==> config.mk <==
export PLATFORM = ihp-sg13g2
export DESIGN_NAME = sr_cmd_debouncer
export DESIGN_NICKNAME = d
export VERILOG_FILES = /design/src/rtl/sr_cmd_debouncer.sv
export SDC_FILE = /design/constraint.sdc
export NUM_CORES = 1
export LEC_CHECK = 0
export BUFFER_PORTS_ARGS = -buffer_cell sg13g2_buf_4
export CAP_MARGIN = 25
export CORE_MARGIN = 25
export CORE_UTILIZATION = 35
export CTS_CLUSTER_DIAMETER = 100
export DETAILED_ROUTE_END_ITERATION = 12
export PLACE_DENSITY = 0.58
export SLEW_MARGIN = 20
export SYNTH_ARGS = -nofsm -noshare
export SYNTH_HDL_FRONTEND = slang
export SYNTH_SLANG_ARGS = --single-unit
export TNS_END_PERCENT = 10
==> constraint.sdc <==
create_clock -name clk -period 1.3 [get_ports clk]
set_input_delay 0.13 -clock clk [delete_from_list [all_inputs] [get_ports clk]]
set_output_delay 0.13 -clock clk [all_outputs]
set_load 0.02 [all_outputs]
==> src/rtl/sr_cmd_debouncer.sv <==
// Debounces two raw pushbuttons and converts their press events into one-cycle
// s/r command pulses for a downstream SR flip-flop, with post-command lockout.
module sr_cmd_debouncer #(
  parameter int DEB_CYCLES  = 4,
  parameter int HOLD_CYCLES = 3
) (
  input  logic       clk,
  input  logic       rst,
  input  logic       set_btn,
  input  logic       clr_btn,
  output logic       s,
  output logic       r,
  output logic       conflict,
  output logic       dropped,
  output logic [7:0] cmd_cnt
);

  localparam logic [1:0] ST_IDLE    = 2'd0;
  localparam logic [1:0] ST_PULSE   = 2'd1;
  localparam logic [1:0] ST_HOLDOFF = 2'd2;

  localparam logic [8:0] DEB_TARGET = 9'(DEB_CYCLES);
  localparam logic [7:0] HOLD_LOAD  = (HOLD_CYCLES > 0) ? 8'(HOLD_CYCLES - 1) : 8'd0;

  // Bit 0 carries the set button, bit 1 the clear button.
  logic [1:0] sync1_r;
  logic [1:0] sync2_r;
  logic [1:0] deb_r;
  logic [1:0] deb_d_r;
  logic [7:0] cnt_r [2];

  logic [1:0] deb_nxt_s;
  logic [7:0] cnt_nxt_s [2];
  logic [1:0] rise_s;

  logic [1:0] state_r;
  logic [7:0] hold_r;
  logic       s_r;
  logic       r_r;
  logic       conflict_r;
  logic       dropped_r;
  logic [7:0] cmd_cnt_r;

  logic [1:0] state_nxt_s;
  logic [7:0] hold_nxt_s;
  logic       s_nxt_s;
  logic       r_nxt_s;
  logic       conflict_nxt_s;
  logic       dropped_nxt_s;
  logic [7:0] cmd_cnt_nxt_s;

  // Per-button debounce counters: level toggles once the mismatch has persisted DEB_CYCLES samples.
  always_comb begin
    for (int i = 0; i < 2; i++) begin
      deb_nxt_s[i] = deb_r[i];
      cnt_nxt_s[i] = 8'd0;
      if (sync2_r[i] == deb_r[i]) begin
        cnt_nxt_s[i] = 8'd0;
      end else if (({1'b0, cnt_r[i]} + 9'd1) == DEB_TARGET) begin
        cnt_nxt_s[i] = 8'd0;
        deb_nxt_s[i] = ~deb_r[i];
      end else begin
        cnt_nxt_s[i] = cnt_r[i] + 8'd1;
      end
    end
  end

  assign rise_s = deb_r & ~deb_d_r;

  // Command FSM and registered output pulse generation.
  always_comb begin
    state_nxt_s    = state_r;
    hold_nxt_s     = hold_r;
    s_nxt_s        = 1'b0;
    r_nxt_s        = 1'b0;
    conflict_nxt_s = 1'b0;
    dropped_nxt_s  = 1'b0;
    case (state_r)
      ST_IDLE: begin
        if (rise_s == 2'b11) begin
          conflict_nxt_s = 1'b1;
        end else if (rise_s == 2'b01) begin
          s_nxt_s     = 1'b1;
          state_nxt_s = ST_PULSE;
        end else if (rise_s == 2'b10) begin
          r_nxt_s     = 1'b1;
          state_nxt_s = ST_PULSE;
        end else begin
          state_nxt_s = ST_IDLE;
        end
      end
      ST_PULSE: begin
        dropped_nxt_s = |rise_s;
        if (HOLD_CYCLES > 0) begin
          state_nxt_s = ST_HOLDOFF;
          hold_nxt_s  = HOLD_LOAD;
        end else begin
          state_nxt_s = ST_IDLE;
        end
      end
      ST_HOLDOFF: begin
        dropped_nxt_s = |rise_s;
        if (hold_r == 8'd0) begin
          state_nxt_s = ST_IDLE;
        end else begin
          hold_nxt_s = hold_r - 8'd1;
        end
      end
      default: begin
        state_nxt_s = ST_IDLE;
        hold_nxt_s  = 8'd0;
      end
    endcase
    if (s_nxt_s || r_nxt_s) begin
      cmd_cnt_nxt_s = cmd_cnt_r + 8'd1;
    end else begin
      cmd_cnt_nxt_s = cmd_cnt_r;
    end
  end

  // All state registers; rst clears everything asynchronously.
  always_ff @(posedge clk or posedge rst) begin
    if (rst) begin
      sync1_r    <= 2'b00;
      sync2_r    <= 2'b00;
      deb_r      <= 2'b00;
      deb_d_r    <= 2'b00;
      cnt_r[0]   <= 8'd0;
      cnt_r[1]   <= 8'd0;
      state_r    <= ST_IDLE;
      hold_r     <= 8'd0;
      s_r        <= 1'b0;
      r_r        <= 1'b0;
      conflict_r <= 1'b0;
      dropped_r  <= 1'b0;
      cmd_cnt_r  <= 8'd0;
    end else begin
      sync1_r    <= {clr_btn, set_btn};
      sync2_r    <= sync1_r;
      deb_r      <= deb_nxt_s;
      deb_d_r    <= deb_r;
      cnt_r[0]   <= cnt_nxt_s[0];
      cnt_r[1]   <= cnt_nxt_s[1];
      state_r    <= state_nxt_s;
      hold_r     <= hold_nxt_s;
      s_r        <= s_nxt_s;
      r_r        <= r_nxt_s;
      conflict_r <= conflict_nxt_s;
      dropped_r  <= dropped_nxt_s;
      cmd_cnt_r  <= cmd_cnt_nxt_s;
    end
  end

  assign s        = s_r;
  assign r        = r_r;
  assign conflict = conflict_r;
  assign dropped  = dropped_r;
  assign cmd_cnt  = cmd_cnt_r;

endmodule

* Word-level counts from Yosys, hierarchy flattened
Index checks and enable logic that the tools add are counted.
W data, S select, Z words.
** Word-level totals
- Register bits :: 46
- Input bits :: 4
- Output and inout bits :: 12
- Word-level logic and storage cells :: 69
** Operators by class
- $add $sub $neg :: 6
- Equality and inequality tests :: 12
- Muxes and demuxes :: 21
- Bitwise logic cells :: 7
- Reductions and logical operators :: 9
** Operator list (count)
- $mux W8 :: 5
- $add A8 B1 Y8 const B :: 3
- $pmux W8 S3 :: 1
- $add A8 B1 Y9 const B :: 2
- $eq A9 B3 Y1 const B :: 2
- $mux W1 :: 12
- $logic_not A8 Y1 :: 1
- $reduce_and A2 Y1 :: 4
- $sub A8 B1 Y8 const B :: 1
- $eq A2 B2 Y1 const B :: 3
- $ne A2 B2 Y1 const B :: 3
- $pmux W2 S3 :: 1
- $not A1 Y1 :: 5
- $eq A2 B1 Y1 const B :: 2
- $mux W2 :: 2
- $reduce_or A2 Y1 :: 2
- $and A2 B2 Y2 :: 1
- $eq A1 B1 Y1 :: 2
- $logic_not A2 Y1 :: 1
- $not A2 Y2 :: 1
- $logic_or A1 B1 Y1 :: 1

* Depth between registers and ports, before layout
Gate-level depths: netlist of run 1.
- Depth after elaboration :: 8
- Mapped depth :: 4
- Depth with buffers taken out :: 4

* Worst setup path after synthesis of run 1
No wires, ideal clock.
- Kind :: flip-flop to flip-flop
- Start point :: reg deb_r[1]
- End point :: reg cmd_cnt_r[7], in the netlist cmd_cnt[7]
- Setup time :: 125 ps
- Data arrival time :: 800 ps
- Required time :: 1175 ps
- Setup slack :: 375 ps
- Cell stages (with the launch flop) :: 5
- Buffers on the path :: 0
- Period minus slack after synthesis :: 925 ps
- Cells stage by stage :: dfrbpq_1 nand2b_2 xnor2_1 nor4_1 xor2_1
** Between the ends
- Cells in the longest elaborated chain, start to end :: 7
- Elaborated cells on any way between the ends :: 12
- Classes of those cells :: eq/ne: 3; mux: 7; bitwise: 1; reduce/logical: 1
** RTL lines
- from (decl) :: line 28 : logic [1:0] deb_r;
- from (signal assigned) :: line 140 : deb_r <= deb_nxt_s;
- $and A2 B2 Y2 * :: line 68 : assign rise_s = deb_r & ~deb_d_r;
- $eq A2 B2 Y1 :: line 85 : end else if (rise_s == 2'b10) begin
- $mux W1 :: line 85
- $mux W1 :: line 82 : end else if (rise_s == 2'b01) begin
- $mux W1 :: line 80 : if (rise_s == 2'b11) begin
- $mux W1 :: line 78 : case (state_r)
- $logic_or A1 B1 Y1 * :: line 114 : if (s_nxt_s || r_nxt_s) begin
- to (signal assigned) :: line 150 : cmd_cnt_r <= cmd_cnt_nxt_s;
- to (decl) :: line 42 : logic [7:0] cmd_cnt_r;
Every way passes the cells marked *; elsewhere a longest branch is shown, timed or not.
A chain may end at the register's enable or synchronous reset.

* Worst setup path after layout of run 1
- Start point :: reg deb_r[1]
- End point :: reg cmd_cnt_r[6], in the netlist cmd_cnt[6]
Same word-level chain as after synthesis.

==> results_dict.tcl, run 1 <==
set metrics [dict create \
    status "complete, no violations" \
    skew_ps 6.037 \
    hold_depth 0 \
    gp_congestion 0.4645 \
    max_freq_mhz 954.8 \
    ys_seq_area_share_pct 62.85 \
    period_needed_ps 1047 \
    initialDrtViolationCount 82 \
    die_area_um2 22860 \
    port_buffers 15 \
    clk-insertion-delay-late_ps 230 \
    slew_violations 0 \
    cts_tree "built" \
    post-route-util_pct 40.98 \
    syn-cell-area_um2 3585 \
    antenna_found_initial 0 \
    wl_metal3_mm 2.132 \
    clockBufferDepth 2 \
    first_pass_iters 2 \
    hold_class "flip-flop to flip-flop" \
    cpPeakStageDelay_ps 230 \
    wl_mm 4.662 \
    crit_fanout 8 \
    cts_buffers 9 \
    start_kind "flip-flop" \
    ir_drop_v 0.006529 \
    setup_viol 0 \
    grt_max_degree 9 \
    grt.total_usage_pct 2.973 \
    synthCells 179 \
    cts.clk_slew.worst_paths_ps 40 \
    cp_slowest_cell "xnor2_1" \
    grt_pass1_vias 1258 \
    cp.depth 4 \
    synth.distinct_cells 26 \
    dpl-instance-area_um2 3866 \
    wl_per_cell_um 21.68 \
    syn_nets 183 \
    clock-root-buffer "buf_4" \
    hold_start "sync1_r[1]" \
    postCtsResizedCells 0 \
    via_per_inst 5.805 \
    stdcell_area_um2 4041 \
    maxCapViolCount 0 \
    reg2reg_depth 4 \
    grt_overflow 0 \
    hpwlAfterDp_mm 3.348 \
    max-slew-margin-rel_pct 86.54 \
    tightest_slew_ps 337.5 \
    worst-path-buf-inv 0 \
    synth_seq_cells 46 \
    final_cells 215 \
    synthToLayoutAreaGrowth_pct 12.70 \
    power.total_mw 3.752 \
    avgSynthCellArea_um2 20.03 \
    dr_total_vias 1248 \
    dieWidth_um 151.2 \
    r2r_start "deb_r[1]" \
    numClockSinks 46 \
    io_pins 16 \
    timing_worst_setup_path_type "flip-flop to flip-flop" \
    power_density_nw_per_um2 928.7 \
    p_leak_nw 382.7 \
    antenna_left 0 \
    fin_crit_sh_pct 80.57 \
    rsz0062_at_grt "no" \
    wl_metal4_um 0 \
    yosys_warnings 1 \
    dpl.cell_count 202 \
    critPathCaptureType "flip-flop" \
    drv_fanout 0 \
    diodes 0 \
    grt_pass1_wl_mm 7.646 \
    h-tree-depth 3 \
    final_cell_mix "dfrbpq_1, buf_4, nor2_1" \
    die_h_um 151.2 \
    final_common_cell "dfrbpq_1" \
    drc 0 \
    layout-drive-gt1-share_pct 13.95 \
    finalHoldViolations 0 \
    drt-metal2-wl_mm 2.529 \
    setup_tns_ps 0 \
    arrival_ps 1150 \
    required_ps 1400 \
    crit_family "XOR/XNOR gates" \
    rows 26 \
    initial_core_util_pct 36.36 \
    core_um2 9859 \
    critPathLaunch "deb_r[1]" \
    final_nets 219 \
    n_tap_cell 0 \
    crit_chain "nand2b_2, xnor2_1, nor4_1, xor2_1" \
]
-- metal layers --
metal / vias up / part of all wire [%] / global-route usage (%)
Metal3: 0 / 46 / 4.921
Metal1: 707 / - / -
Metal4: 0 / 0 / 0
Metal5: - / 0 / 0
Metal2: 541 / 54 / 7.215
-- cells by family (layout without fill, tap and decap cells) --
logic type | count (synthesis) | after routing | synth area share, %
flops | 46 | 46 | 62.85
simple gates | 80 | 80 | 20.60
mux | 2 | 2 | 1.012
xor+xnor | 23 | 23 | 9.312
buf+inv | 11 | 47 | 1.771
compound gates | 17 | 17 | 4.452
-- power breakdown --
| part | switching [mW] | internal [mW] |
|---|---|---|
| clock | 0.294 | 0.259 |
| sequential | 0.145 | 2.31 |
| combinational | 0.400 | 0.346 |
-- path summary, 6_finish.rpt --
check | end | slack, ps
worst max-delay path | cmd_cnt[6] | 250
worst min-delay path | sync2_r[1] | 200
worst max register to register | cmd_cnt[6] | 250
worst min register to register | sync2_r[1] | 200
max in group asynchronous | sync2_r[1] | 750
min in group asynchronous | sync1_r[0] | 220
-- what timing repair did --
action	4_1_cts	5_1_grt
endpoints found under the hold margin	2	0
hold buffers	2	0
setup buffers	0	0
-- cells in the mapped netlist --
master | number | area share, %
or4_1 | 2 | 0.81
inv_1 | 9 | 1.4
o21ai_1 | 6 | 1.5
nand2_1 | 15 | 3.0
dfrbpq_1 | 46 | 63
nand4_1 | 2 | 0.61
buf_1 | 2 | 0.40
a22oi_1 | 1 | 0.30
nor4_1 | 5 | 1.5
nor3_1 | 8 | 2.0
nor2_1 | 18 | 3.6
a21o_1 | 1 | 0.35
mux2_1 | 2 | 1.0
nand2b_1 | 6 | 1.5
or2_1 | 4 | 1.0
xnor2_1 | 10 | 4.0
and2_1 | 1 | 0.25
nand3b_1 | 1 | 0.35
and4_1 | 2 | 0.81
nor2b_1 | 4 | 1.0
nand3_1 | 6 | 1.5
xor2_1 | 13 | 5.3
a21oi_1 | 9 | 2.3
nand2b_2 | 2 | 0.81
nor4_2 | 1 | 0.61
or3_1 | 3 | 1.1
-- cell type report --
type                       count  area (um^2)
clock buffer                   9        130.6
clock inverter                 2        10.89
fill                         597         5819
inverter                       9        48.99
multi-input combinational    122         1268
sequential                    46         2253
timing repair buffer          27        328.4
-- metrics by stage --
stage	hold slack (ps)	worst slack [ps]
3_5_place_dp	186.1	239.2
5_1_grt	200.4	120.5
3_3_place_gp	186.1	298.8
2_1_floorplan	162.2	158.8
4_1_cts	198.3	228.9
6_report	196.8	252.6
-- state kept, by name, indices dropped and copies added, names as in the netlist --
register and flops:
conflict 1, dropped 1, sync2_r 2, cmd_cnt 8
hold_r 8, state_r 2, sync1_r 2, deb_d_r 2
cnt_r 16, deb_r 2, r 1, s 1
Power figures use the tool's default switching activity.
==> run 2: changes to the inputs <==
- clock period: 1.3 -> 1 ns (I/O delays scaled with it)
==> run 2 against run 1 <==
Highest routed layer is now Metal4. Register-to-register slack got worse by 180 ps. Clock-buffer cell count did not move. Via count rose by 4.2%. Combinational power rose by 50%.
==> results_dict.tcl, run 2 (synthesized netlist as in run 1, its figures left out) <==
set metrics [dict create \
    status "complete, no violations" \
    finalHoldViolations 0 \
    die_area_um2 22860 \
    setup_viol 0 \
    final_common_cell "dfrbpq_1" \
    arrival_ps 1030 \
    initialDrtViolationCount 68 \
    n_tap_cell 0 \
    critPathCaptureType "flip-flop" \
    cp_slowest_cell "dfrbpq_1" \
    dp_slack_ps 5.995 \
    maxCapViolCount 0 \
    p_switching_mw 1.114 \
    crit_family "simple AND/OR/NAND/NOR gates" \
    stdcell_area_um2 4151 \
    switching_share_pct 22.32 \
    cpPeakStageDelay_ps 210 \
    p_clk_share_pct 14.4 \
    period_needed_ps 925.6 \
    multi_input_area_um2 1283 \
    post-route-util_pct 42.11 \
    h-tree-depth 3 \
    fin_crit_sh_pct 92.56 \
    required_ps 1100 \
    antenna_found_initial 0 \
    rr_endpoint "cmd_cnt[7]" \
    timing_worst_setup_path_type "flip-flop to flip-flop" \
    wl_per_cell_um 20.12 \
    dieWidth_um 151.2 \
    clock-root-buffer "buf_4" \
    ff_latch_area_um2 2253 \
    power_density_nw_per_um2 1202 \
    dpl-instance-area_um2 3948 \
    r2r_start "cmd_cnt[2]" \
    setup_ws_ps 74.38 \
    diodes 0 \
    final_cells 227 \
    holdWs_ps 122.0 \
    cp-endpoint "cmd_cnt[7]" \
    numClockSinks 46 \
    crit_chain "nand3_1, or2_1, nor4_1, xor2_1" \
    cts.clk_slew.worst_paths_ps 40 \
    port_buffers 15 \
    largest_reg_flops 16 \
    wl_mm 4.568 \
    die_h_um 151.2 \
    final_nets 231 \
    hold_class "input port to async pin" \
    worst-path-buf-inv 0 \
    drc 0 \
    grt_max_degree 9 \
    core_um2 9859 \
    skew_ps 2.825 \
    grt_overflow 0 \
    ir_drop_v 0.006854 \
    via_per_inst 5.731 \
    start_kind "flip-flop" \
    final_cell_mix "dfrbpq_1, buf_4, nor2_1, buf_1, nand2_1" \
    p_leak_nw 376.6 \
    initial_core_util_pct 36.36 \
    power.total_mw 4.992 \
    crit_fanout 3 \
    drv_fanout 0 \
    p_int_mw 3.877 \
    power_frac_comb_pct 22.4 \
    max-slew-margin-rel_pct 91.05 \
    cts_tree "built" \
    clk-insertion-delay-late_ps 220 \
    num-fill-cells 595 \
    io_pins 16 \
    grt_pass1_vias 1340 \
    slew_violations 0 \
    reg2reg_depth 4 \
    cts_buffers 9 \
    antenna_left 0 \
    rsz0062_at_grt "yes" \
    grt_pass1_wl_mm 7.862 \
    synthToLayoutAreaGrowth_pct 15.79 \
    tightest_slew_ps 224.5 \
    grt.total_usage_pct 3.011 \
    first_pass_iters 4 \
    seq_power_share_pct 63.2 \
    largest-register "cnt_r" \
    cp.depth 4 \
    critPathLaunch "cmd_cnt[2]" \
    ff2ff_setup_slack_ps 70 \
    layout-drive-gt1-share_pct 14.98 \
    dpl.cell_count 213 \
    hpwlAfterDp_mm 3.334 \
    clockBufferDepth 2 \
    dr_total_vias 1301 \
    gp_congestion 0.4631 \
    max_freq_mhz 1080 \
    setup_tns_ps 0 \
    rows 26 \
]
-- run 2: layout make-up --
class                   count  area share [%]
clock buffers               9           3.147
multi-input cells         122           30.90
flip-flops and latches     46           54.28
clock inverters             2          0.2622
inverters                   9           1.224
repair buffers             39           10.18
-- run 2: metal layers --
| metal | wire (um) | part of all wire, % | GRT usage, % | vias up |
|---|---|---|---|---|
| Metal2 | 2415 | 53 | 7.468 | 557 |
| Metal3 | 2080 | 46 | 4.861 | 9 |
| Metal4 | 72 | 1.6 | 0 | 0 |
| Metal5 | 0 | 0 | 0 | - |
| Metal1 | - | - | - | 735 |
-- run 2: power by group through the flow --
stage / logic [mW] / clock network (mW) / registers [mW]
3_3_place_gp: 1.08 / 0 / 3.19
4_1_cts: 1.10 / 0.749 / 3.16
5_1_grt: 1.25 / 0.829 / 3.19
3_5_place_dp: 1.08 / 0 / 3.19
2_1_floorplan: 0.579 / 0 / 3.26
6_report: 1.12 / 0.717 / 3.16
-- run 2: worst min path at each step --
stage,slack (ps),end,start
after floorplan,130,sync1_r[0],set_btn
after global placement,180,sync2_r[1],sync1_r[1]
after detailed placement,190,sync2_r[0],sync1_r[0]
after CTS,120,cnt_r[1],rst
after global routing,110,cnt_r[1],rst
final,120,cnt_r[1],rst
-- run 2: repair_timing --
item / CTS / global route
setup endpoints to repair: 1 / 8
resized for setup: 1 / 1
hold endpoints to repair: 2 / 0
hold buffers: 2 / 0
setup buffers: 0 / 1
pin swaps: 0 / 1
==> run 3: changes to the inputs <==
- ABC_AREA: default -> 1
- PLACE_DENSITY: 0.58 -> 0.6
- clock period: 1 -> 0.8 ns (I/O delays scaled with it)
==> run 3 against run 2 <==
The run now ends with setup timing unresolved. Critical path depth rose by 5. Sequential power is 30% higher. Utilization is 6.5 points higher. Cell count increased by 38%. Combinational power rose by 96%. Cell area increased by 16%. Global-route usage is 0.69 points higher. Synthesized cell count rose by 11%. Worst setup slack worse by 330 ps. Clock skew increased by 3.4 ps. Clock power rose by 27%. Routed wire length increased by 20%. Largest cell class unchanged. Largest power group unchanged. Highest routed layer unchanged.
==> results_dict.tcl, run 3 <==
set metrics [dict create \
    die_area_um2 22830 \
    synth.distinct_cells 22 \
    initialDrtViolationCount 105 \
    clock-root-buffer "buf_4" \
    hold_class "input port to async pin" \
    drt-metal2-wl_mm 3.120 \
    initial_core_util_pct 36.29 \
    synth_seq_cells 46 \
    required_ps 920 \
    n_tap_cell 0 \
    numClockSinks 46 \
    cts_buffers 9 \
    via_per_inst 4.930 \
    io_pins 16 \
    crit_fanout 2 \
    crit_chain "nor3_2, nand3_1, nor2_2, buf_2, nand2_2, nor2_2, buf_1, buf_1, o21ai_1" \
    finalHoldViolations 0 \
    num-fill-cells 592 \
    drv_fanout 0 \
    clk-insertion-delay-late_ps 230 \
    final_nets 318 \
    core_um2 9859 \
    tightest_slew_ps 161.9 \
    yosys_warnings 1 \
    rows 26 \
    yosysMostFrequentCell "dfrbpq_1" \
    p_int_mw 5.427 \
    cp_slowest_cell "dfrbpq_2" \
    synth_top_area_cell "dfrbpq_1" \
    wl_per_cell_um 17.46 \
    period_needed_ps 1054 \
    port_buffers 15 \
    reg2reg_depth 9 \
    p_clk_share_pct 12.6 \
    h-tree-depth 3 \
    largest_reg_flops 16 \
    p_switching_mw 1.799 \
    max-slew-margin-rel_pct 93.54 \
    synth_top_area_share_pct 62.98 \
    timing_worst_setup_path_type "flip-flop to flip-flop" \
    power_frac_comb_pct 30.5 \
    gp_congestion 0.4769 \
    hpwlAfterDp_mm 3.954 \
    avgSynthCellArea_um2 17.98 \
    cts_tree "built" \
    slew_violations 0 \
    synthFlopType "dfrbpq_1" \
    clockBufferDepth 2 \
    power_density_nw_per_um2 1507 \
    status "finished, violations left" \
    first_pass_iters 4 \
    syn_nets 203 \
    rsz0062_at_grt "yes" \
    dr_total_vias 1548 \
    dieWidth_um 151.1 \
    synth_common_cells "dfrbpq_1, nand2_1, inv_1" \
    layout-drive-gt1-share_pct 24.52 \
    grt.total_usage_pct 3.697 \
    synthToLayoutAreaGrowth_pct 34.03 \
    cts.clk_slew.worst_paths_ps 50 \
    start_kind "flip-flop" \
    rr_endpoint "state_r[1]" \
    ir_drop_v 0.01142 \
    final_common_cell "buf_1" \
    ff2ff_setup_slack_ps -250 \
    diodes 0 \
    ys_seq_area_share_pct 62.98 \
    wl_mm 5.482 \
    grt_pass1_wl_mm 9.259 \
    syn-cell-area_um2 3578 \
    critPathCaptureType "flip-flop" \
    max_freq_mhz 948.9 \
    largest-register "cnt_r" \
    grt_max_degree 9 \
    violations "setup timing" \
    skew_ps 6.243 \
    seq_power_share_pct 56.9 \
    synthCells 199 \
    grt_overflow 0 \
    setup_tns_ps -4168 \
    switching_share_pct 24.90 \
    final_cell_mix "buf_1, dfrbpq_1, nand2_1" \
    setup_viol 25 \
    drc 0 \
    cpPeakStageDelay_ps 190 \
    synth_area_leaders "dfrbpq_1, nand2_1, nor2_1, nor3_1, inv_1" \
    die_h_um 151.1 \
    fin_crit_sh_pct 131.7 \
    grt_pass1_vias 1627 \
    antenna_found_initial 0 \
    antenna_left 0 \
    power.total_mw 7.227 \
    arrival_ps 1170 \
    wl_metal4_um 78 \
    maxCapViolCount 0 \
    p_leak_nw 339.2 \
    r2r_start "hold_r[2]" \
    setup_ws_ps -253.8 \
    wl_metal3_mm 2.283 \
]
run 3: changes by cell type after synthesis, sizes merged, moves of 4 or more:
cell / delta
and2: +4
nand2: +24
nor2: +6
a21oi: -4
nor3: +7
inv: +13
nand2b: -4
or2: -4
xor2: -5
nor4: -5
run 3: how the worst max path moves through the flow:
stage	startpoint	endpoint	slack (ps)	cells past startpoint
after CTS	hold_r[0]	hold_r[6]	-260	7
after detailed placement	deb_r[0]	cmd_cnt[5]	-290	8
after global placement	deb_d_r[0]	cmd_cnt[5]	-280	8
final	hold_r[2]	state_r[1]	-250	9
after global routing	hold_r[2]	hold_r[5]	-380	9
after floorplan	hold_r[0]	hold_r[5]	-240	7
run 3: final cells by class:
| cell class | count | area [um^2] | share of cell area [%] |
|---|---|---|---|
| clock buffer | 9 | 130.6 | 2.724 |
| clock inverter | 2 | 10.89 | 0.2270 |
| inverter | 22 | 130.6 | 2.724 |
| multi-input combinational | 131 | 1317 | 27.47 |
| sequential | 46 | 2263 | 47.18 |
| timing repair buffer | 104 | 943.5 | 19.67 |
run 3: per-layer routing:
layer / GRT usage (%) / up-vias / part of all wire (%)
Metal5: 0 / - / 0
Metal4: 0 / 0 / 1.4
Metal3: 5.883 / 7 / 42
Metal2: 9.297 / 632 / 57
Metal1: - / 909 / -
run 3: worst max-delay path: cells and delay by family, from the launching register on:
kind / cells / cell delay [ps]
buffers and inverters: 3 / 230
DFF: 1 / 190
and+or+nand+nor: 5 / 470
AOI/OAI and AO/OA: 1 / 60
run 3: stage by stage:
stage	std cells	utilization (%)	setup WS, ps	instance area, um^2	hold slack (ps)
after global routing	314	48.64	-376.9	4795	95.26
after detailed placement	294	44.87	-286.4	4424	172.4
after CTS	311	47.77	-255.2	4710	108.6
after global placement	294	44.87	-277.2	4424	172.1
final	314	48.64	-253.8	4795	117.0
after floorplan	199	-	-238.8	3580	112.2
run 3: cell families (layout without fill, tap and decap cells):
logic type	Yosys count	in the layout	synth area share, %
mux	1	1	0.5071
simple gates	104	104	24.09
compound gates	11	11	2.991
xor+xnor	15	15	6.085
flops	46	46	62.98
buf+inv	22	137	3.347
run 3: timing repair:
action                                 4_1_cts  5_1_grt
gates resized for setup                     20       21
hold buffers                                 2        0
setup buffers                                4        3
pin swaps                                    2       12
setup endpoints to repair                   32       38
endpoints found under the hold margin        2        0
run 3: power groups by stage:
stage,combinational (mW),clock [mW],sequential [mW]
after floorplan,0.858,0,4.24
after global placement,1.98,0,4.11
after detailed placement,2.00,0,4.12
after CTS,2.13,0.943,4.09
after global routing,2.50,1.03,4.15
final,2.20,0.913,4.11
